Note: the PDK is modified. The flow below ran on ASAP7 with modified .lib files, in which the cells' delays, pin capacitances and power were randomly rescaled. The results are therefore not those of the original ASAP7. The other PDK files (.lef, .gds, wire RC) are unchanged.

==> src/rtl/onehot32_encoder_seq.sv <==
// Sequential 32-to-5 encoder: sticky pending capture of request pulses,
// serialised lowest-index-first over a valid/ready handshake.
module onehot32_encoder_seq #(
  parameter int unsigned N_IN  = 32,
  parameter int unsigned IDX_W = 5,
  parameter int unsigned CNT_W = 8
) (
  input  logic              clk,
  input  logic              rst_n,
  input  logic [N_IN-1:0]   req_i,
  input  logic              clr_i,
  output logic [IDX_W-1:0]  idx_o,
  output logic              valid_o,
  input  logic              ready_i,
  output logic [N_IN-1:0]   pending_o,
  output logic              busy_o,
  output logic [CNT_W-1:0]  dup_cnt_o
);

  localparam int unsigned POP_W = IDX_W + 1;
  localparam int unsigned SUM_W = CNT_W + POP_W;

  typedef enum logic [0:0] {IDLE = 1'b0, PRESENT = 1'b1} state_t;

  state_t             state_q, state_d;
  logic [N_IN-1:0]    pend_q, pend_d;
  logic [IDX_W-1:0]   idx_q, idx_d;
  logic               valid_q, valid_d;
  logic               busy_q, busy_d;
  logic [CNT_W-1:0]   cnt_q, cnt_d;

  logic               pop;
  logic               p_nz;
  logic               load;
  logic [IDX_W-1:0]   sel;
  logic [N_IN-1:0]    sel_mask;
  logic [N_IN-1:0]    dup_hits;
  logic [POP_W-1:0]   dup_inc;
  logic [SUM_W-1:0]   cnt_sum;

  assign pop  = valid_q && ready_i;
  assign p_nz = |pend_q;
  assign load = ((state_q == IDLE) && p_nz) || ((state_q == PRESENT) && pop && p_nz);

  // Lowest set bit of the pending register wins.
  always_comb begin
    sel = '0;
    for (int i = int'(N_IN) - 1; i >= 0; i--) begin
      if (pend_q[i]) sel = IDX_W'(i);
    end
  end

  assign sel_mask = load ? ({{(N_IN-1){1'b0}}, 1'b1} << sel) : '0;
  assign dup_hits = req_i & pend_q & ~sel_mask;

  always_comb begin
    dup_inc = '0;
    for (int i = 0; i < int'(N_IN); i++) begin
      dup_inc = dup_inc + POP_W'(dup_hits[i]);
    end
  end

  // Pending update and saturating duplicate counter.
  always_comb begin
    pend_d  = (pend_q & ~sel_mask) | req_i;
    cnt_sum = SUM_W'(cnt_q) + SUM_W'(dup_inc);
    cnt_d   = (cnt_sum > SUM_W'({CNT_W{1'b1}})) ? {CNT_W{1'b1}} : CNT_W'(cnt_sum);
    if (clr_i) begin
      pend_d = '0;
      cnt_d  = '0;
    end
  end

  always_ff @(posedge clk or negedge rst_n) begin
    if (!rst_n) state_q <= IDLE;
    else        state_q <= state_d;
  end

  always_comb begin
    state_d = state_q;
    case (state_q)
      IDLE:    if (p_nz) state_d = PRESENT;
      PRESENT: if (pop && !p_nz) state_d = IDLE;
      default: state_d = IDLE;
    endcase
    if (clr_i) state_d = IDLE;
  end

  // Next values of the registered output stage.
  always_comb begin
    idx_d   = idx_q;
    valid_d = valid_q;
    if (load) begin
      idx_d   = sel;
      valid_d = 1'b1;
    end else if ((state_q == PRESENT) && pop) begin
      valid_d = 1'b0;
    end
    if (clr_i) begin
      idx_d   = '0;
      valid_d = 1'b0;
    end
    busy_d = valid_d || (|pend_d);
  end

  always_ff @(posedge clk or negedge rst_n) begin
    if (!rst_n) begin
      pend_q  <= '0;
      idx_q   <= '0;
      valid_q <= 1'b0;
      busy_q  <= 1'b0;
      cnt_q   <= '0;
    end else begin
      pend_q  <= pend_d;
      idx_q   <= idx_d;
      valid_q <= valid_d;
      busy_q  <= busy_d;
      cnt_q   <= cnt_d;
    end
  end

  assign idx_o     = idx_q;
  assign valid_o   = valid_q;
  assign pending_o = pend_q;
  assign busy_o    = busy_q;
  assign dup_cnt_o = cnt_q;

endmodule

==> config.mk <==
export PLATFORM = asap7
export DESIGN_NAME = onehot32_encoder_seq
export DESIGN_NICKNAME = d
export VERILOG_FILES = /design/src/rtl/onehot32_encoder_seq.sv
export SDC_FILE = /design/constraint.sdc
export NUM_CORES = 1
export LEC_CHECK = 0
export BUFFER_PORTS_ARGS = -buffer_cell BUFx4_ASAP7_75t_R
export CORE_ASPECT_RATIO = 1.25
export CORE_MARGIN = 1
export CORE_UTILIZATION = 30
export CORNER = TC
export DETAILED_ROUTE_END_ITERATION = 8
export PLACE_DENSITY = 0.57
export SLEW_MARGIN = 20
export SYNTH_ARGS = -nofsm -noshare
export SYNTH_HDL_FRONTEND = slang
export SYNTH_SLANG_ARGS = --single-unit
export TC_NLDM_LIB_FILES = /design/modified/asap7sc7p5t_AO_RVT_TT_nldm_211120.lib /design/modified/asap7sc7p5t_INVBUF_RVT_TT_nldm_220122.lib /design/modified/asap7sc7p5t_OA_RVT_TT_nldm_211120.lib /design/modified/asap7sc7p5t_SIMPLE_RVT_TT_nldm_211120.lib /design/modified/asap7sc7p5t_SEQ_RVT_TT_nldm_220123.lib
==> constraint.sdc <==
# times in ps, capacitances in fF
create_clock -name clk -period 1400 [get_ports clk]
set_clock_uncertainty 10 [all_clocks]
set_input_delay 70 -clock clk [delete_from_list [all_inputs] [get_ports clk]]
set_output_delay 70 -clock clk [all_outputs]
set_load 1 [all_outputs]
==> asap7_excerpts/config.mk <==
# Some lines of asap7/config.mk
# A value set with ?= is a default, which the design's own settings replace.
export DONT_USE_CELLS          = *x1p*_ASAP7* *xp*_ASAP7*
export DONT_USE_CELLS          += SDF* ICG*
export IO_PLACER_H             ?= M4
export IO_PLACER_V             ?= M5
export MIN_ROUTING_LAYER       ?= M2
export MIN_CLK_ROUTING_LAYER   ?= M4
export MAX_ROUTING_LAYER       ?= M7
==> asap7_excerpts/tech.lef <==
# Some lines of asap7/lef/asap7_tech_1x_201209.lef
LAYER M2
  TYPE ROUTING ;
  DIRECTION HORIZONTAL ;
  WIDTH 0.018 ;
  PITCH 0.045 0.036 ;
END M2
LAYER M3
  TYPE ROUTING ;
  DIRECTION VERTICAL ;
  PITCH 0.036 ;
  WIDTH 0.018 ;
END M3
LAYER M4
  TYPE ROUTING ;
  DIRECTION HORIZONTAL ;
  PITCH 0.048 ;
  WIDTH 0.024 ;
END M4
LAYER M5
  TYPE ROUTING ;
  DIRECTION VERTICAL ;
  PITCH 0.048 ;
  WIDTH 0.024 ;
END M5
LAYER M6
  TYPE ROUTING ;
  DIRECTION HORIZONTAL ;
  PITCH 0.064 ;
  WIDTH 0.032 ;
END M6
LAYER M7
  TYPE ROUTING ;
  DIRECTION VERTICAL ;
  PITCH 0.064 ;
  WIDTH 0.032 ;
  TYPE ROUTING ;
  DIRECTION VERTICAL ;
END M7
# Some lines of asap7/lef/asap7sc7p5t_28_R_1x_220121a.lef
SITE asap7sc7p5t
  CLASS CORE ;
  SIZE 0.054 BY 0.270 ;
END asap7sc7p5t
==> asap7_excerpts/setRC.tcl <==
# Some lines of asap7/setRC.tcl
# kohm/um and fF/um, for estimates until the routed wires are extracted.
set_layer_rc -layer M2 -resistance 4.62311E-02 -capacitance 1.84542E-01
set_layer_rc -layer M3 -resistance 3.63251E-02 -capacitance 1.53955E-01
set_layer_rc -layer M4 -resistance 2.03083E-02 -capacitance 1.89434E-01
set_layer_rc -layer M5 -resistance 1.93005E-02 -capacitance 1.71593E-01
set_layer_rc -layer M6 -resistance 1.18619E-02 -capacitance 1.76146E-01
set_layer_rc -layer M7 -resistance 1.25311E-02 -capacitance 1.47030E-01
set_wire_rc -signal -resistance 3.23151E-02 -capacitance 1.73323E-01
set_wire_rc -clock -resistance 5.13971E-02 -capacitance 1.44549E-01
==> asap7_excerpts/modified/cells.lib <==
/* modified .lib: these are not the original PDK's values */
/* An excerpt, not the whole library; the values are the modified ones that the flow read. It holds,
   for a selection of cell families, the type with the most instances after synthesis of run 1. Some
   cells of the worst setup path after layout of run 1 are included. Some of that path's arcs have
   their delay table, with only the index points near the path's slews and loads. Of an arc's
   conditions, only those that set its delay on the path are kept. The other tables are samples, cut
   to their first index points. Units and nominal conditions, the same in each file, are given once.
   Other cells, attributes and tables are omitted. */
/* /design/modified/asap7sc7p5t_AO_RVT_TT_nldm_211120.lib (modified) */
library (asap7sc7p5t_AO_RVT_TT_nldm_211120) {
  delay_model : table_lookup;
  capacitive_load_unit (1,ff);
  leakage_power_unit : "1pW";
  time_unit : "1ps";
  voltage_unit : "1V";
  nom_voltage : 0.7;
  lu_table_template (delay_template_7x7_x1) {
    variable_1 : input_net_transition;
    variable_2 : total_output_net_capacitance;
  }
  cell (AO21x1_ASAP7_75t_R) {
    area : 0.08748;
    leakage_power () {
      value : 183.213;
    }
    pin (Y) {
      direction : output;
      function : "(A1 * A2) + (B)";
    }
    pin (A1) {
      direction : input;
      capacitance : 0.67835;
      rise_capacitance : 0.67835;
      fall_capacitance : 0.667924;
    }
    pin (A2) {
      direction : input;
      capacitance : 0.695424;
      rise_capacitance : 0.695424;
      fall_capacitance : 0.694924;
    }
    pin (B) {
      direction : input;
      capacitance : 0.696299;
      rise_capacitance : 0.688702;
      fall_capacitance : 0.696299;
    }
  }
  cell (AOI21x1_ASAP7_75t_R) {
    area : 0.11664;
    pin (Y) {
      direction : output;
      function : "(!A1 * !B) + (!A2 * !B)";
      timing () {
        related_pin : "A2";
        timing_sense : negative_unate;
        timing_type : combinational;
        cell_rise (delay_template_7x7_x1) {
          index_1 ("20, 40");
          index_2 ("0.72, 1.44");
          values ( \
            "17.363, 21.1187", \
            "21.742, 26.268" \
          );
        }
      }
    }
    pin (A1) {
      direction : input;
      capacitance : 1.35727;
      rise_capacitance : 1.34057;
      fall_capacitance : 1.35727;
    }
    pin (A2) {
      direction : input;
      capacitance : 1.17521;
      rise_capacitance : 1.17521;
      fall_capacitance : 1.17421;
    }
    pin (B) {
      direction : input;
      capacitance : 1.38393;
      rise_capacitance : 1.38393;
      fall_capacitance : 1.38153;
    }
  }
}
/* /design/modified/asap7sc7p5t_INVBUF_RVT_TT_nldm_220122.lib (modified) */
library (asap7sc7p5t_INVBUF_RVT_TT_nldm_211120) {
  lu_table_template (delay_template_7x7_x1) {
    variable_1 : input_net_transition;
    variable_2 : total_output_net_capacitance;
  }
  cell (BUFx2_ASAP7_75t_R) {
    area : 0.0729;
    leakage_power () {
      value : 159.618;
    }
    pin (Y) {
      direction : output;
      function : "A";
      timing () {
        related_pin : "A";
        timing_sense : positive_unate;
        timing_type : combinational;
        cell_rise (delay_template_7x7_x1) {
          index_1 ("5, 10, 20");
          index_2 ("1.44, 2.88, 5.76");
          values ( \
            "20.3955, 24.3887, 31.5844", \
            "22.5365, 26.4457, 33.7733", \
            "26.4272, 30.3628, 37.5268" \
          );
        }
      }
    }
    pin (A) {
      direction : input;
      capacitance : 0.571679;
      rise_capacitance : 0.571679;
      fall_capacitance : 0.571626;
    }
  }
  cell (INVx1_ASAP7_75t_R) {
    area : 0.04374;
    leakage_power () {
      value : 39.9039;
    }
    pin (Y) {
      direction : output;
      function : "!A";
      timing () {
        related_pin : "A";
        timing_sense : negative_unate;
        timing_type : combinational;
        cell_rise (delay_template_7x7_x1) {
          index_1 ("20, 40, 80");
          index_2 ("0.72, 1.44");
          values ( \
            "11.7091, 15.4213", \
            "15.8468, 20.9056", \
            "21.2946, 28.4045" \
          );
        }
      }
    }
    pin (A) {
      direction : input;
      capacitance : 0.725316;
      rise_capacitance : 0.725316;
      fall_capacitance : 0.724987;
    }
  }
}
/* /design/modified/asap7sc7p5t_OA_RVT_TT_nldm_211120.lib (modified) */
library (asap7sc7p5t_OA_RVT_TT_nldm_211120) {
  lu_table_template (delay_template_7x7_x1) {
    variable_1 : input_net_transition;
    variable_2 : total_output_net_capacitance;
  }
  power_lut_template (power_template_7x7_x1) {
    variable_1 : input_transition_time;
    variable_2 : total_output_net_capacitance;
  }
  cell (OA21x2_ASAP7_75t_R) {
    area : 0.10206;
    leakage_power () {
      value : 197.382;
    }
    pin (Y) {
      direction : output;
      function : "(A1 * B) + (A2 * B)";
      timing () {
        related_pin : "A2";
        timing_sense : positive_unate;
        timing_type : combinational;
        cell_fall (delay_template_7x7_x1) {
          index_1 ("10, 20");
          index_2 ("1.44, 2.88");
          values ( \
            "30.3865, 34.5785", \
            "34.1987, 38.3892" \
          );
        }
      }
      internal_power () {
        related_pin : "B";
        when : "(!A1 * A2)";
        rise_power (power_template_7x7_x1) {
          index_1 ("5, 10, 20");
          index_2 ("1.44, 2.88");
          values ( \
            "0.180214, 0.188922", \
            "0.176372, 0.184818", \
            "0.17203, 0.17594" \
          );
        }
      }
    }
    pin (A1) {
      direction : input;
      capacitance : 0.471481;
      rise_capacitance : 0.465073;
      fall_capacitance : 0.471481;
    }
    pin (A2) {
      direction : input;
      capacitance : 0.497157;
      rise_capacitance : 0.496335;
      fall_capacitance : 0.497157;
    }
    pin (B) {
      direction : input;
      capacitance : 0.486756;
      rise_capacitance : 0.486756;
      fall_capacitance : 0.480344;
    }
  }
}
/* /design/modified/asap7sc7p5t_SIMPLE_RVT_TT_nldm_211120.lib (modified) */
library (asap7sc7p5t_SIMPLE_RVT_TT_nldm_211120) {
  lu_table_template (delay_template_7x7_x1) {
    variable_1 : input_net_transition;
    variable_2 : total_output_net_capacitance;
  }
  power_lut_template (power_template_7x7_x1) {
    variable_1 : input_transition_time;
    variable_2 : total_output_net_capacitance;
  }
  cell (AND2x2_ASAP7_75t_R) {
    area : 0.08748;
    leakage_power () {
      value : 229.173;
    }
    pin (Y) {
      direction : output;
      function : "(A * B)";
    }
    pin (A) {
      direction : input;
      capacitance : 0.560658;
      rise_capacitance : 0.560658;
      fall_capacitance : 0.545319;
    }
    pin (B) {
      direction : input;
      capacitance : 0.610534;
      rise_capacitance : 0.610189;
      fall_capacitance : 0.610534;
    }
  }
  cell (AND3x1_ASAP7_75t_R) {
    area : 0.08748;
    pin (Y) {
      direction : output;
      function : "(A * B * C)";
      timing () {
        related_pin : "A";
        timing_sense : positive_unate;
        timing_type : combinational;
        cell_rise (delay_template_7x7_x1) {
          index_1 ("40, 80, 160, 320");
          index_2 ("2.88, 5.76, 11.52");
          values ( \
            "48.3308, 62.1809, 88.9167", \
            "56.1117, 70.2374, 97.3266", \
            "67.2527, 81.3059, 108.379", \
            "83.0218, 97.1593, 124.169" \
          );
        }
      }
    }
    pin (A) {
      direction : input;
      capacitance : 0.684116;
      rise_capacitance : 0.683358;
      fall_capacitance : 0.684116;
    }
    pin (B) {
      direction : input;
      capacitance : 0.641497;
      rise_capacitance : 0.641497;
      fall_capacitance : 0.627677;
    }
    pin (C) {
      direction : input;
      capacitance : 0.640656;
      rise_capacitance : 0.640656;
      fall_capacitance : 0.625561;
    }
  }
  cell (FAx1_ASAP7_75t_R) {
    area : 0.20412;
    leakage_power () {
      value : 314.04;
    }
    pin (CON) {
      direction : output;
      function : "(!A * !B) + (!A * !CI) + (!B * !CI)";
      internal_power () {
        related_pin : "CI";
        when : "(!A * B)";
        rise_power (power_template_7x7_x1) {
          index_1 ("5, 10");
          index_2 ("0.72, 1.44");
          values ( \
            "0.170634, 0.171296", \
            "0.169427, 0.17001" \
          );
        }
      }
    }
    pin (SN) {
      direction : output;
      function : "(A * B * !CI) + (A * !B * CI) + (!A * B * CI) + (!A * !B * !CI)";
      timing () {
        related_pin : "CON";
        timing_sense : negative_unate;
        timing_type : combinational_fall;
        when : "(A * B * !CI)";
        cell_fall (delay_template_7x7_x1) {
          index_1 ("40, 80, 160");
          index_2 ("0.72, 1.44, 2.88");
          values ( \
            "15.1779, 19.2349, 25.7405", \
            "19.7717, 25.3551, 34.0743", \
            "25.5722, 33.1666, 45.3389" \
          );
        }
      }
    }
    pin (A) {
      direction : input;
      capacitance : 1.6808;
      rise_capacitance : 1.67743;
      fall_capacitance : 1.6808;
    }
    pin (B) {
      direction : input;
      capacitance : 1.83697;
      rise_capacitance : 1.83619;
      fall_capacitance : 1.83697;
    }
    pin (CI) {
      direction : input;
      capacitance : 1.3749;
      rise_capacitance : 1.37292;
      fall_capacitance : 1.3749;
    }
  }
  cell (NAND2x1_ASAP7_75t_R) {
    area : 0.08748;
    leakage_power () {
      value : 87.5861;
    }
    pin (Y) {
      direction : output;
      function : "(!A) + (!B)";
      timing () {
        related_pin : "A";
        timing_sense : negative_unate;
        timing_type : combinational;
        cell_rise (delay_template_7x7_x1) {
          index_1 ("5, 10, 20");
          index_2 ("0.72, 1.44, 2.88");
          values ( \
            "7.1602, 9.2055, 13.1947", \
            "8.34382, 10.4563, 14.4322", \
            "10.868, 12.9406, 16.9658" \
          );
        }
      }
    }
    pin (A) {
      direction : input;
      capacitance : 1.0694;
      rise_capacitance : 1.0694;
      fall_capacitance : 1.03029;
    }
    pin (B) {
      direction : input;
      capacitance : 1.06956;
      rise_capacitance : 1.06795;
      fall_capacitance : 1.06956;
    }
  }
  cell (NOR2x1_ASAP7_75t_R) {
    area : 0.08748;
    leakage_power () {
      value : 66.4709;
    }
    pin (Y) {
      direction : output;
      function : "(!A * !B)";
      timing () {
        related_pin : "A";
        timing_sense : negative_unate;
        timing_type : combinational;
        cell_rise (delay_template_7x7_x1) {
          index_1 ("5, 10, 20");
          index_2 ("0.72, 1.44, 2.88");
          values ( \
            "11.2054, 14.5927, 21.2658", \
            "13.0207, 16.4348, 23.1426", \
            "15.903, 19.702, 26.4458" \
          );
        }
      }
    }
    pin (A) {
      direction : input;
      capacitance : 1.27173;
      rise_capacitance : 1.22395;
      fall_capacitance : 1.27173;
    }
    pin (B) {
      direction : input;
      capacitance : 1.29182;
      rise_capacitance : 1.29182;
      fall_capacitance : 1.28868;
    }
  }
  cell (OR2x2_ASAP7_75t_R) {
    area : 0.08748;
    leakage_power () {
      value : 129.16;
    }
    pin (Y) {
      direction : output;
      function : "(A) + (B)";
      timing () {
        related_pin : "B";
        timing_sense : positive_unate;
        timing_type : combinational;
        cell_fall (delay_template_7x7_x1) {
          index_1 ("5, 10");
          index_2 ("5.76, 11.52, 23.04");
          values ( \
            "23.8886, 31.4079, 45.6866", \
            "24.9127, 32.4428, 46.7309" \
          );
        }
      }
    }
    pin (A) {
      direction : input;
      capacitance : 0.547254;
      rise_capacitance : 0.535095;
      fall_capacitance : 0.547254;
    }
    pin (B) {
      direction : input;
      capacitance : 0.562425;
      rise_capacitance : 0.562425;
      fall_capacitance : 0.561124;
    }
  }
  cell (TIEHIx1_ASAP7_75t_R) {
    area : 0.04374;
    leakage_power () {
      value : 1.21003;
    }
    pin (H) {
      direction : output;
      function : "1";
    }
  }
  cell (XNOR2x2_ASAP7_75t_R) {
    area : 0.16038;
    leakage_power () {
      value : 260.191;
    }
    pin (Y) {
      direction : output;
      function : "(A * B) + (!A * !B)";
      timing () {
        related_pin : "A";
        timing_sense : positive_unate;
        timing_type : combinational;
        when : "B";
        cell_rise (delay_template_7x7_x1) {
          index_1 ("5, 10");
          index_2 ("1.44, 2.88, 5.76");
          values ( \
            "26.5895, 31.0768, 38.7831", \
            "27.9914, 32.4782, 40.1859" \
          );
        }
      }
    }
    pin (A) {
      direction : input;
      capacitance : 0.953202;
      rise_capacitance : 0.949025;
      fall_capacitance : 0.953202;
    }
    pin (B) {
      direction : input;
      capacitance : 0.921541;
      rise_capacitance : 0.921541;
      fall_capacitance : 0.819055;
    }
  }
}
/* /design/modified/asap7sc7p5t_SEQ_RVT_TT_nldm_220123.lib (modified) */
library (asap7sc7p5t_SEQ_RVT_TT_nldm_220123) {
  lu_table_template (delay_template_7x7) {
    variable_1 : input_net_transition;
    variable_2 : total_output_net_capacitance;
  }
  power_lut_template (passive_power_template_7x1) {
    variable_1 : input_transition_time;
  }
  cell (DFFASRHQNx1_ASAP7_75t_R) {
    area : 0.37908;
    leakage_power () {
      value : 256.814;
    }
    pin (QN) {
      direction : output;
      function : "IQN";
      timing () {
        related_pin : "CLK";
        timing_sense : non_unate;
        timing_type : rising_edge;
        cell_fall (delay_template_7x7) {
          index_1 ("20, 40");
          index_2 ("5.76, 11.52");
          values ( \
            "69.4475, 86.9608", \
            "74.0416, 91.5673" \
          );
        }
      }
    }
    pin (CLK) {
      direction : input;
      capacitance : 0.472157;
      rise_capacitance : 0.472157;
      fall_capacitance : 0.470318;
      internal_power () {
        when : "(!D * !RESETN * !SETN * !QN)";
        rise_power (passive_power_template_7x1) {
          index_1 ("5, 10, 20");
          values ( \
            "0.18424, 0.182235, 0.178867" \
          );
        }
      }
    }
    pin (D) {
      direction : input;
      capacitance : 0.572913;
      rise_capacitance : 0.572913;
      fall_capacitance : 0.56993;
    }
    pin (RESETN) {
      direction : input;
      capacitance : 0.754586;
      rise_capacitance : 0.754586;
      fall_capacitance : 0.75207;
    }
    pin (SETN) {
      direction : input;
      capacitance : 1.10104;
      rise_capacitance : 1.09878;
      fall_capacitance : 1.10104;
    }
    ff (IQN,IQNN) {
      clear : "!SETN";
      clocked_on : "CLK";
      next_state : "!D";
      preset : "!RESETN";
    }
  }
}
Results with the modified .lib:
# Word level (Yosys, flattened, before mapping)

Index checks and enable logic that the tools add are counted.
Widths: inputs -> output; s select.

Add/subtract/negate cells: 32
Multipliers: 0
Divide/modulo/power cells: 0
Magnitude comparators: 1
Equality and inequality tests: 0
Shifts and indexed selects: 1
Multiplexer cells: 45
Bitwise logic cells: 6
Reduce and logical (&&, ||, !) cells: 11

Operator list:

| operator             | count |
|---|---|
| $mux 5               | 34 |
| $add 6x1->6          | 26 |
| $and 32x32->32       | 3 |
| $mux 32              | 2 |
| $reduce_or 32->1     | 2 |
| $not 32->32          | 1 |
| $or 32x32->32        | 1 |
| $shl 1x5->32 const A | 1 |
| $mux 8               | 2 |
| $add 8x6->9          | 1 |
| $gt 9x8->1 const B   | 1 |
| $add 5x1->6          | 1 |
| $mux 1               | 6 |
| $add 4x1->5          | 1 |
| $logic_and 1x1->1    | 5 |
| $add 3x1->4          | 1 |
| $add 2x1->3          | 1 |
| $add 1x1->2          | 1 |
| $logic_or 1x1->1     | 2 |
| $pmux 1 s2           | 1 |
| $reduce_bool 2->1    | 1 |
| $logic_not 1->1      | 1 |
| $not 1->1            | 1 |

Register bits after elaboration: 48
Latch bits: 0
Memory bits (writable): 0
Bits in read-only memories: 0
Input bits: 36
Output and inout port bits: 47
Logic and storage cells: 102
Memories: 0

# Longest topological paths before layout

Gate-level depths: netlist of run 1.

Word-level depth: 71
Gate-level depth with buffers: 33
Mapped depth without buffers: 30

# Worst setup path after synthesis of run 1

Ideal clock, no wire load.

Path type: reg-to-reg
From: reg pend_q[28] (netlist: pending_o[28])
To: reg cnt_q[0] (netlist: dup_cnt_o[0])
Library setup time: 20.9 ps
Arrival: 1003.1 ps
Data required time: 1369.1 ps
Setup slack: 366.0 ps
Stages on the path, launching flop included: 33
Clock period less this slack: 1034.0 ps
Path through: DFFASRHQNx1 BUFx6f OA211x2 OA21x2 OR5x1 AOI21x1 BUFx6f AND3x1 BUFx2 AOI211x1 FAx1 INVx1 FAx1 INVx1 FAx1 INVx1 FAx1 INVx1 FAx1 INVx1 FAx1 FAx1 INVx1 FAx1 INVx1 MAJx2 OA31x2 OA33x2 OA31x2 MAJx2 OR2x2 BUFx2 AOI21x1

Word-level cells in the longest chain between the ends: 68

RTL lines:

| element                   | RTL line | source |
|---|---|---|
| from (decl)               | 26       | `logic [N_IN-1:0] pend_q, pend_d;` |
| from (signal assigned)    | 114      | `pend_q <= pend_d;` |
| $mux 5 (29 in a row)      | 49       | `if (pend_q[i]) sel = IDX_W'(i);` |
| $shl 1x5->32              | 53       | `assign sel_mask = load ? ({{(N_IN-1){1'b0}}, 1'b1} << sel) : '0;` |
| $mux 32                   | 53       |  |
| $not 32->32               | 54       | `assign dup_hits = req_i & pend_q & ~sel_mask;` |
| $and 32x32->32 *          | 54       |  |
| $add 1x1->2               | 59       | `dup_inc = dup_inc + POP_W'(dup_hits[i]);` |
| $add 2x1->3               | 59       |  |
| $add 3x1->4               | 59       |  |
| $add 4x1->5               | 59       |  |
| $add 5x1->6               | 59       |  |
| $add 6x1->6 (25 in a row) | 59       |  |
| $add 6x1->6 *             | 59       |  |
| $add 8x6->9 *             | 66       | `cnt_sum = SUM_W'(cnt_q) + SUM_W'(dup_inc);` |
| $gt 9x8->1                | 67       | `cnt_d = (cnt_sum > SUM_W'({CNT_W{1'b1}})) ? {CNT_W{1'b1}} : CNT_W'(cnt_sum);` |
| $mux 8 *                  | 67       |  |
| $mux 8 *                  | 68       | `if (clr_i) begin` |
| net cnt_d[0]              | 30       | `logic [CNT_W-1:0] cnt_q, cnt_d;` |
| to (signal assigned)      | 118      | `cnt_q <= cnt_d;` |
| to (decl)                 | 30       |  |

Mark *: on every way through the listed nets, which the timed path passes. The rest lies on a longest branch.
A chain may end at the register's enable or synchronous reset.

# Worst setup path in the final report of run 1

From: reg pend_q[28] (netlist: pending_o[28])
To: reg cnt_q[1] (netlist: dup_cnt_o[1])

Same word-level chain as after synthesis.

# Use of the excerpt's cells after synthesis of run 1

Cells by type:

| cell                          | count | total area (um^2) |
|---|---|---|
| INVx1                         | 103   | 4.505 |
| DFFASRHQNx1                   | 48    | 18.196 |
| OA21x2                        | 45    | 4.593 |
| BUFx2                         | 42    | 3.062 |
| AND2x2                        | 31    | 2.712 |
| AO21x1                        | 27    | 2.362 |
| FAx1                          | 26    | 5.307 |
| NAND2x1                       | 23    | 2.012 |
| OR2x2                         | 18    | 1.575 |
| AOI21x1                       | 17    | 1.983 |
| AND3x1                        | 15    | 1.312 |
| XNOR2x2                       | 10    | 1.604 |
| NOR2x1                        | 8     | 0.700 |
| TIEHIx1                       | 1     | 0.044 |
| types not in the excerpt (25) | 120   | 15.965 |
| all cells                     | 534   | 65.931 |

# Worst setup path after layout of run 1, arc by arc

With extracted wires. A load is pins plus wire; the timer also models wire resistance, so a delay can differ from the table's value at that load.

Path type: reg-to-reg
Clock arrival at the launching flip-flop: 74.6 ps

Arcs:

| cell          | timing arc | transitions  | input wire delay (ps) | input slew (ps) | load (fF) | arc delay (ps) | arrival at the output (ps) |
|---|---|---|---|---|---|---|---|
| DFFASRHQNx1   | CLK to QN  | rise to fall | 0.0                   | 35.5            | 6.30      | 74.3           | 148.9 |
| OA211x2       | C to Y     | fall to fall | 0.7                   | 50.2            | 0.68      | 62.0           | 211.6 |
| OA21x2        | A2 to Y    | fall to fall | 0.1                   | 15.9            | 0.67      | 30.4           | 242.0 |
| OR5x1         | C to Y     | fall to fall | 0.1                   | 10.4            | 2.36      | 39.9           | 282.0 |
| AOI21x1       | A1 to Y    | fall to rise | 0.3                   | 21.7            | 10.06     | 61.7           | 344.0 |
| AND3x1        | A to Y     | rise to rise | 1.4                   | 120.0           | 9.62      | 92.8           | 438.3 |
| AOI211x1      | A1 to Y    | rise to fall | 1.1                   | 110.6           | 1.96      | 51.5           | 490.9 |
| FAx1          | B to CON   | fall to rise | 0.2                   | 60.6            | 2.39      | 42.7           | 533.7 |
| FAx1          | CON to SN  | rise to fall | 0.0                   | 55.5            | 0.89      | 18.0           | 551.7 |
| INVx1         | A to Y     | fall to rise | 0.1                   | 26.6            | 1.43      | 17.1           | 568.9 |
| FAx1          | CI to CON  | rise to fall | 0.1                   | 19.7            | 1.81      | 20.9           | 589.9 |
| FAx1          | CON to SN  | fall to rise | 0.0                   | 37.3            | 0.88      | 18.4           | 608.3 |
| (+8 left out) | --         | --           | --                    | --              | --        | --             | -- |
| FAx1          | CON to SN  | rise to fall | 0.0                   | 54.5            | 1.91      | 23.8           | 859.0 |
| FAx1          | B to CON   | fall to rise | 0.1                   | 50.6            | 0.76      | 28.4           | 887.6 |
| INVx1         | A to Y     | rise to fall | 0.0                   | 34.7            | 2.03      | 19.4           | 906.9 |
| FAx1          | CI to CON  | fall to rise | 0.1                   | 22.4            | 0.75      | 20.0           | 927.1 |
| INVx1         | A to Y     | rise to fall | 0.0                   | 40.4            | 1.95      | 20.4           | 947.5 |
| MAJx2         | C to Y     | fall to fall | 0.1                   | 23.4            | 0.55      | 25.1           | 972.8 |
| OA31x2        | B1 to Y    | fall to fall | 0.0                   | 9.0             | 1.82      | 34.9           | 1007.7 |
| OA33x2        | B2 to Y    | fall to fall | 0.1                   | 17.9            | 0.98      | 46.2           | 1054.0 |
| OA31x2        | A3 to Y    | fall to fall | 0.1                   | 18.6            | 2.37      | 35.8           | 1089.9 |
| MAJx2         | C to Y     | fall to fall | 0.2                   | 20.4            | 1.18      | 25.8           | 1115.8 |
| OR2x2         | B to Y     | fall to fall | 0.1                   | 9.7             | 8.45      | 28.0           | 1143.9 |
| AOI21x1       | A2 to Y    | fall to rise | 1.1                   | 27.6            | 0.76      | 19.2           | 1164.2 |

Arrival: 1164.3 ps
Data required time: 1449.2 ps
Setup slack: 284.9 ps

Results with the modified .lib:
==> results of run 1 <==
area by class of cell:
class                   count  area share, %
well taps                 122           4.57
inverters                 106           6.02
multi-input cells         334           50.8
repair buffers             82           10.8
flip-flops and latches     48           23.4
tie cells                  48           2.70
clock buffers               8           1.71
cell usage in the layout, fill, tap and decap left out, drive strengths merged, types with 21 or more instances in the layout:
cell type,Yosys,layout
DFFASRHQN,48,48
BUF,45,90
OA21,45,45
AND2,31,31
NAND2,23,23
TIEHI,1,48
OA211,21,21
FA,26,26
AO21,27,27
INV,106,106
flip-flops by register name, indices dropped and copies added, names as in the netlist:
register / cells
pending_o: 32
dup_cnt_o: 8
idx_o: 5
busy_o: 1
state_q: 1
valid_o: 1
cells by family (layout without fill, tap and decap cells):
logic type / after synthesis / after routing / share of synthesized area (%)
compound gates: 144 / 144 / 26.9
flops: 48 / 48 / 27.6
xor+xnor: 12 / 12 / 2.92
other cells: 1 / 48 / 0.0663
simple gates: 145 / 145 / 20.7
fa+ha+maj: 33 / 33 / 9.44
buf+inv: 151 / 196 / 12.4
per-stage QoR:
stage                     hold WS (ps)  power [mW]
after global placement            64.9       0.184
after global routing              15.6       0.224
final                             15.5       0.214
after CTS                         21.0       0.216
after floorplan                   42.9       0.164
after detailed placement          65.6       0.184
worst reg2reg max path, delay by kind of cell, from the launching register on:
kind	cells	stage delay (ps)
flip-flops	1	74
buffers and inverters	7	135
AO/OA/AOI/OAI	8	345
adder cells (fa/ha/maj)	10	372
AND/OR/NAND/NOR	3	162
power by group:
part	switching, mW	internal, mW	leakage, nW
registers	0.00630	0.0245	7.04
logic	0.0794	0.0728	53.6
clock network	0.0151	0.0161	2.17
total	0.101	0.113	62.8
metal layers:
metal	track usage (%)	vias to the layer above
M1	-	1852
M2	17.3	2949
M3	17.3	346
M4	2.28	60
M5	2.24	3
M6	0	2
M7	0	-
worst max path at each step:
stage | from | to | slack [ps] | cells after the start
5_1_grt | pending_o[28] | dup_cnt_o[0] | 246 | 28
2_1_floorplan | pending_o[28] | dup_cnt_o[0] | 366 | 32
6_report | pending_o[28] | dup_cnt_o[1] | 285 | 28
4_1_cts | pending_o[28] | dup_cnt_o[1] | 289 | 28
3_5_place_dp | pending_o[28] | dup_cnt_o[1] | 295 | 28
3_3_place_gp | pending_o[28] | dup_cnt_o[0] | 321 | 28
==> impl_results.md, run 1 <==
* Asr flop ratio synth at 100%
* Worst EP arrival at 1164 ps
* Root Buffer Master: BUFx4
* Final Cell Area at 77.8 µm²
* Drc violations at 0
* Total track usage at 8.05%
* FMAX at approximately 900 MHz
* Crit-path slowest cell: AND3x1
* Synth Warn # at 1
* Slew @ Worst Pin at between 200 and 250 ps
* Number of DRC markers in iteration 0 at around 110
* Core ar. at 218 µm²
* Vias in the first global route at about 5000
* Ports at slightly above 80
* Worst path required time at roughly 1400 ps
* M4 wire len at 181 µm
* M2 WL at 642 µm
* Post-synth top area share at between 20% and 30%
* Area occupied by multi-input gates at a little under 40 µm²
* Register bit total from synthesis at 48
* Hold Crit Class: primary input to asynchronous set/reset pin
* Min Tclk post-route at 1115 ps
* Remaining global-route overflow at 0
* Placed insts at 740
* Post-CTS Setup Repair Bufs at 0
* RSZ-0062 raised after global routing: no
* FF-to-FF path depth at 28
* Post-CTS sizing at 0
* Status: complete, no violations
* Worst IR Drop VDD at 1.37 mV
* Non-Filler Instances at 748
* DRT Wirelength at between 1500 and 2000 µm
* Area contributors post-synth: DFFASRHQNx1 (28%), FAx1 (8.0%), OA21x2 (7.0%)
* Hold Buf Count CTS at 0
* Max cap viols at 0
* Fraction of final layout cells sized beyond drive strength 1 at around two fifths
* Buf+Inv Stages, Crit Path at 7
* Flop2flop setup slack at 285 ps
* TritonCTS clock tree: built
* Via count at 5212
* Critical path's most frequent cell: FAx1
* Hold Fails Final Rpt at 0
* Mapped Cells at 534
* Mapped cell area at 65.9 µm²
* Skew-Pair Late Insertion Delay at between 70 and 80 ps
* Critical path class: flip-flop to flip-flop
* Hpwl dp at 1530 µm
* Synth cell types at 39
* Largest net degree at the start of global routing at 49
* Routed Antenna Nets at 0
* P_leak at ~63 nW
* Antenna cell count at 0
* Post-synth top area cell: DFFASRHQNx1
* Clock Pin Slew Worst Setup and Hold Paths at 35 ps
* Routed vias/inst at approximately 7
* Top Family by Delay on Critical Path: adder cells
* Max Slew Vio Count at 0
* Avg WL per Cell at 2.47 µm
* Slew headroom at 28.7%
* Worst setup SP type: flip-flop
* Area Growth Syn to Fin at 18.0%
* PwrDens at ~2800 mW/mm²
* Final setup viols at 0
* Num CTS Buffers at 5
* Final worst slack at 285 ps
* Gp weighted congestion at 0.592
* Worst path max stage delay at ~93 ps
* First-pass GRT wire length at between 2000 and 3000 µm
* Post-route setup TNS at 0 ps
* Fillers at 1077
* Die height at roughly 19 µm
* Chip Width at 15.3 µm
* Row count at 61
* Worst Setup End Kind: flip-flop
* Starting Density at 30.3%
* Longest Clk Path Bufs at 2
* Capturing point of the worst reg2reg path: dup_cnt_o[1]
* Seq/Total Area, Yosys at between 20 and 30%
* Reg-to-reg startpoint: pending_o[28]
* Htree depth at 2
* Primary FF master, synth: DFFASRHQNx1
* DR WL M3 at 962 µm
* Crit-path max FO at 12
* Die Area at 283 µm²
* # port buffers at 82
* Register area at about 18 µm²
* Post-Place Cell Area at 76.4 µm²
* Post-Route Utilization at 35.7%
* Clock tree sinks at 48
* Place WS at 295 ps
* Final worst path period share at 79.6%
* Synth top cells by count: INVx1 (103), DFFASRHQNx1 (48), OA21x2 (45)
* Count leader, synth: INVx1
* DR pass1 iterations at 4
* Avg Inst Size Synth at 0.123 µm²
* Nets@finish at 687
(Power assumes the default switching activity.)
==> inputs of run 2 (changes only) <==
- clock period: 1400 -> 1070 ps (I/O delays scaled with it)
Results with the modified .lib:
==> run 2 against run 1 <==
First-iteration DRC count grew 11%. Clock power increased by 3%. Critical endpoint is now dup_cnt_o[0]. Non-clock buffer count rose by 18. Critical path type unchanged. Final area increased by 1.7%. Register-to-register slack lost 240 ps. Sequential share of layout area is 0.39 points lower. Sequential cell count did not move.
==> impl_results.md, run 2 (synthesized netlist as in run 1, its figures left out) <==
* Status: complete, no violations
* Slew headroom at 30.5% (+1.8 points)
* First-pass GRT wire length at 2830 µm (+1.7%)
* Hold Startpoint: req_i[23]
* Avg WL per Cell at 2.47 µm (about the same)
* Hold Crit Class: primary input to flip-flop
* Worst path max stage delay at 65 ps (-28 ps)
* # port buffers at 82 (unchanged)
* Final setup viols at 0 (unchanged)
* Worst EP arrival at 1078 ps (-86 ps)
* Longest Clk Path Bufs at 2 (unchanged)
* Vias in the first global route at 4932 (+0.53%)
* Clock Pin Slew Worst Setup and Hold Paths at 34 ps (about the same)
* Min Tclk post-route at 1029 ps (-85.7 ps)
* FMAX at 971 MHz (+8.3%)
* Hold Fails Final Rpt at 0 (unchanged)
* Critical path class: flip-flop to flip-flop
* Number of DRC markers in iteration 0 at 127 (+11%)
* Row count at 61 (unchanged)
* Sw Share at 48.2% (+1.1 points)
* Ports at 83 (unchanged)
* Antenna cell count at 0 (unchanged)
* Pwr Total at 0.276 mW (+29%)
* TritonCTS clock tree: built
* Starting Density at 30.3% (unchanged)
* Post-route setup TNS at 0 ps (unchanged)
* Core ar. at 218 µm² (unchanged)
* P_leak at 65.0 nW (+3.5%)
* Setup crit end: dup_cnt_o[0]
* Worst IR Drop VDD at 1.60 mV (+17%)
* Comb power frac at 74.0% (+2.9 points)
* Root Buffer Master: BUFx4
* DR pass1 iterations at 4 (unchanged)
* Sequential Power Share at 14.4% (about the same)
* Nets@finish at 705 (+2.6%)
* Worst path required time at 1118 ps (-331 ps)
* Gp weighted congestion at 0.601 (+1.5%)
* DRT Wirelength at 1900 µm (+2.4%)
* Die height at 18.6 µm (unchanged)
* Drc violations at 0 (unchanged)
* Internal power at 0.143 mW (+26%)
* Flop2flop setup slack at 41 ps (-244 ps)
* Skew-Pair Late Insertion Delay at 75 ps (about the same)
* Worst Hold Depth at 2
* Slew @ Worst Pin at 222 ps (-5.91 ps)
* Clock tree sinks at 48 (unchanged)
* Worst Setup End Kind: flip-flop
* Area Growth Syn to Fin at 19.9%
* FF-to-FF path depth at 29 (+3.6%)
* Remaining global-route overflow at 0 (unchanged)
* Crit. Startpoint: pending_o[26]
* Max FFs per register at 32 (unchanged)
* Max cap viols at 0 (unchanged)
* Routed vias/inst at 7.01 (+0.55%)
* Commonest non-fill, non-tap cell in the layout: INVx1
* Largest net degree at the start of global routing at 49 (unchanged)
* Die Area at 283 µm² (unchanged)
* Reg-to-reg startpoint: pending_o[26]
* Fraction of final layout cells sized beyond drive strength 1 at 41.6% (+2.6 points)
* Final worst path period share at 96.2% (+17 points)
* Clock share of power at 11.6% (-2.9 points)
* Num CTS Buffers at 5 (unchanged)
* Crit-path slowest cell: DFFASRHQNx1
* Via count at 5367 (+3.0%)
* NetSw at 0.133 mW (+32%)
* Worst setup SP type: flip-flop
* RSZ-0062 raised after global routing: no
* Critical path's most frequent cell: FAx1
* Max Slew Vio Count at 0 (unchanged)
* Htree depth at 2 (unchanged)
* Chip Width at 15.3 µm (unchanged)
* Routed Antenna Nets at 0 (unchanged)
* PwrDens at 3500 mW/mm² (+27%)
* Total track usage at 8.23% (+0.18 points)
* Most frequent cells in the layout: INVx1 (103), BUFx4 (87), DFFASRHQNx1 (48), TIEHIx1 (48), OA21x2 (45)
* Hpwl dp at 1580 µm (+3.2%)
* Crit-path max FO at 6 (-6)
* Capturing point of the worst reg2reg path: dup_cnt_o[0]
## run 2: changes by cell type in the layout (fill, tap and decap cells not counted), moves of 2 or more
| cell | delta |
|---|---|
| AO21x1 | -3 |
| AO21x2 | +3 |
| BUFx16f | -2 |
| BUFx3 | +16 |
## run 2: layer usage
layer / vias to the layer above / global-route usage (%) / wire, µm
M1: 1889 / - / -
M5: 0 / 2.41 / 68
M4: 52 / 1.95 / 176
M3: 380 / 17.5 / 968
M2: 3046 / 18.1 / 682
M6: 0 / 0 / 0
M7: - / 0 / 0
## run 2: cell type report
type / count / area (µm²)
Clock buffer: 7 / 0.860
Tap cell: 122 / 3.56
Fill cell: 1108 / 139
Inverter: 106 / 4.68
Tie cell: 48 / 2.10
Clock inverter: 1 / 0.0729
Sequential cell: 48 / 18.2
Timing Repair Buffer: 100 / 9.99
Multi-Input combinational cell: 334 / 39.6
## run 2: how the worst min path moves through the flow
stage	endpoint	slack [ps]
floorplan	busy_o	26
global placement	dup_cnt_o[7]	65
detailed placement	dup_cnt_o[7]	65
CTS	pending_o[29]	7
global route	pending_o[23]	5
finish	pending_o[23]	10
## run 2: per-stage QoR
stage	hold slack [ps]	worst slack (ps)	cells	cell area, µm²	util [%]
after global routing	5.44	1.68	766	79.1	36.3
final	10.2	40.6	766	79.1	36.3
after floorplan	26.4	36.0	581	68.0	-
after global placement	64.7	32.6	748	77.1	35.4
after CTS	7.14	13.2	756	78.1	35.8
after detailed placement	64.6	18.4	748	77.1	35.4
## run 2: power by group through the flow
stage / Sequential (mW) / Combinational [mW] / Clock [mW]
6_report: 0.0398 / 0.205 / 0.0321
5_1_grt: 0.0403 / 0.215 / 0.0341
4_1_cts: 0.0400 / 0.204 / 0.0325
3_5_place_dp: 0.0408 / 0.203 / 0
3_3_place_gp: 0.0408 / 0.201 / 0
2_1_floorplan: 0.0387 / 0.176 / 0
## run 2: critical path: cells and delay by family, from the launching register on
family	cells	cell delay, ps
DFF	1	65
and+or+nand+nor	2	66
AOI/OAI and AO/OA	10	388
adders and majority gates	10	350
buffers and inverters	7	130
## run 2: timing repair
action / CTS / global route
hold endpoints to repair: 0 / 1
setup endpoints to repair: 0 / 7
setup buffers: 0 / 9
resized for setup: 0 / 6
hold buffers: 0 / 1
==> inputs of run 3 (changes only) <==
- CTS_BUF_LIST: unset -> BUFx4_ASAP7_75t_R
Results with the modified .lib:
==> run 3 against run 2 <==
Critical path depth grew 1. Global-route usage barely moved. Hold slack lost 9.3 ps. Cell count is 0.13% lower.
==> impl_results.md, run 3 (synthesized netlist as in run 1, its figures left out) <==
* Status: complete, no violations
* Worst setup SP type: flip-flop
* FMAX at 972 MHz (about the same)
* Fraction of final layout cells sized beyond drive strength 1 at 41.2% (-0.40 points)
* Via count at 5327 (-0.75%)
* Min Tclk post-route at 1029 ps (-0.527 ps)
* Critical path class: flip-flop to flip-flop
* Die height at 18.6 µm (unchanged)
* Flop2flop setup slack at 41 ps (about the same)
* Hpwl dp at 1580 µm (unchanged)
* Largest net degree at the start of global routing at 49 (unchanged)
* Worst Setup End Kind: flip-flop
* Post-route setup TNS at 0 ps (unchanged)
* Total track usage at 8.23% (about the same)
* Die Area at 283 µm² (unchanged)
* DRT Wirelength at 1900 µm (about the same)
* Starting Density at 30.3% (unchanged)
* Number of DRC markers in iteration 0 at 108 (-15%)
* Hold Crit Class: primary input to asynchronous set/reset pin
* Crit-path slowest cell: DFFASRHQNx1
* Crit. Startpoint: pending_o[26]
* Chip Width at 15.3 µm (unchanged)
* Worst EP arrival at 1078 ps (about the same)
* Htree depth at 2 (unchanged)
* Routed Antenna Nets at 0 (unchanged)
* RSZ-0062 raised after global routing: no
* Area Growth Syn to Fin at 19.4%
* Antenna cell count at 0 (unchanged)
* Avg WL per Cell at 2.48 µm (+0.18%)
* Commonest non-fill, non-tap cell in the layout: INVx1
* Max Slew Vio Count at 0 (unchanged)
* Final worst path period share at 96.2% (about the same)
* Ports at 83 (unchanged)
* Slew @ Worst Pin at 220 ps (-1.81 ps)
* Root Buffer Master: BUFx4
* Pwr Total at 0.271 mW (-1.9%)
* Hold Fails Final Rpt at 0 (unchanged)
* Final setup viols at 0 (unchanged)
* P_leak at 64.4 nW (-0.92%)
* Place WS at 18.4 ps (unchanged)
* Remaining global-route overflow at 0 (unchanged)
* # port buffers at 82 (unchanged)
* Longest Clk Path Bufs at 2 (unchanged)
* TritonCTS clock tree: built
* Skew-Pair Late Insertion Delay at 75 ps (about the same)
* Routed vias/inst at 6.96 (-0.62%)
* Crit-path max FO at 6 (unchanged)
* Final worst slack at 41.1 ps (+0.527 ps)
* Clock tree sinks at 48 (unchanged)
* First-pass GRT wire length at 2830 µm (about the same)
* Reg-to-reg startpoint: pending_o[26]
* Worst path required time at 1119 ps (about the same)
* Max FFs per register at 32 (unchanged)
* Post-Place Cell Area at 77.1 µm² (unchanged)
* Gp weighted congestion at 0.601 (unchanged)
* Critical path's most frequent cell: FAx1
* Top Family by Delay on Critical Path: compound AO/OA/AOI/OAI gates
* Slew headroom at 31.1% (+0.57 points)
* Worst path max stage delay at 65 ps (about the same)
* Buf+Inv Stages, Crit Path at 7 (unchanged)
* DR pass1 iterations at 5 (+1)
* Core ar. at 218 µm² (unchanged)
* Num CTS Buffers at 5 (unchanged)
* Vias in the first global route at 4926 (-0.12%)
* Most frequent cells in the layout: INVx1 (105), BUFx4 (87), DFFASRHQNx1 (48), TIEHIx1 (48), OA21x2 (45)
* Row count at 61 (unchanged)
* Drc violations at 0 (unchanged)
* Worst IR Drop VDD at 1.60 mV (about the same)
* Max cap viols at 0 (unchanged)
* Final Cell Area at 78.7 µm² (-0.42%)
* Nets@finish at 704 (-0.14%)
* PwrDens at 3450 mW/mm² (-1.5%)
* Clock Pin Slew Worst Setup and Hold Paths at 34 ps (about the same)
* Hold Buf Count CTS at 0 (unchanged)
-- run 3: cell count changes in the layout (fill, tap and decap cells not counted), sizes merged --
| cell | change |
|---|---|
| BUF | -3 |
| INV | +2 |
-- run 3: final timing paths --
kind / depth (start not counted) / end
min reg2reg: 2 / dup_cnt_o[7]
max in group asynchronous: 1 / pending_o[9]
max reg2reg: 30 / dup_cnt_o[0]
max: 30 / dup_cnt_o[0]
min: 1 / pending_o[29]
min in group clk: 2 / pending_o[2]
-- run 3: where the power goes --
| part | switching [mW] | internal, mW | leakage (nW) |
|---|---|---|---|
| clock | 0.0189 | 0.00813 | 0.798 |
| combinational | 0.106 | 0.0979 | 56.6 |
| sequential | 0.00776 | 0.0321 | 7.04 |
| total | 0.133 | 0.138 | 64.4 |
-- run 3: repair_timing --
item                                    4_1_cts  5_1_grt
setup buffers                                 0        9
resized for setup                             0        6
hold endpoints to repair                      0        0
endpoints found under the setup margin        0        7
-- run 3: area by class of cell --
class                           count  area (µm²)
Clock buffer                        5       0.510
Clock inverter                      3       0.160
Fill cell                        1107         139
Inverter                          106        4.68
Multi-Input combinational cell    334        39.6
Sequential cell                    48        18.2
Tap cell                          122        3.56
Tie cell                           48        2.10
Timing Repair Buffer               99        9.91
-- run 3: metal layers --
layer | global-route usage (%) | routed length (µm) | vias to the layer above
M1 | - | - | 1887
M3 | 17.6 | 976 | 387
M5 | 2.41 | 64 | 0
M2 | 18.0 | 683 | 3006
M4 | 1.95 | 172 | 47
M6 | 0 | 0 | 0
M7 | 0 | 0 | -
-- run 3: through the flow --
step / instances / utilization, % / hold WS [ps]
floorplan: 581 / - / 26.4
global placement: 748 / 35.4 / 64.7
detailed placement: 748 / 35.4 / 64.6
CTS: 756 / 35.7 / 7.03
global route: 765 / 36.1 / 1.03
finish: 765 / 36.1 / 0.838
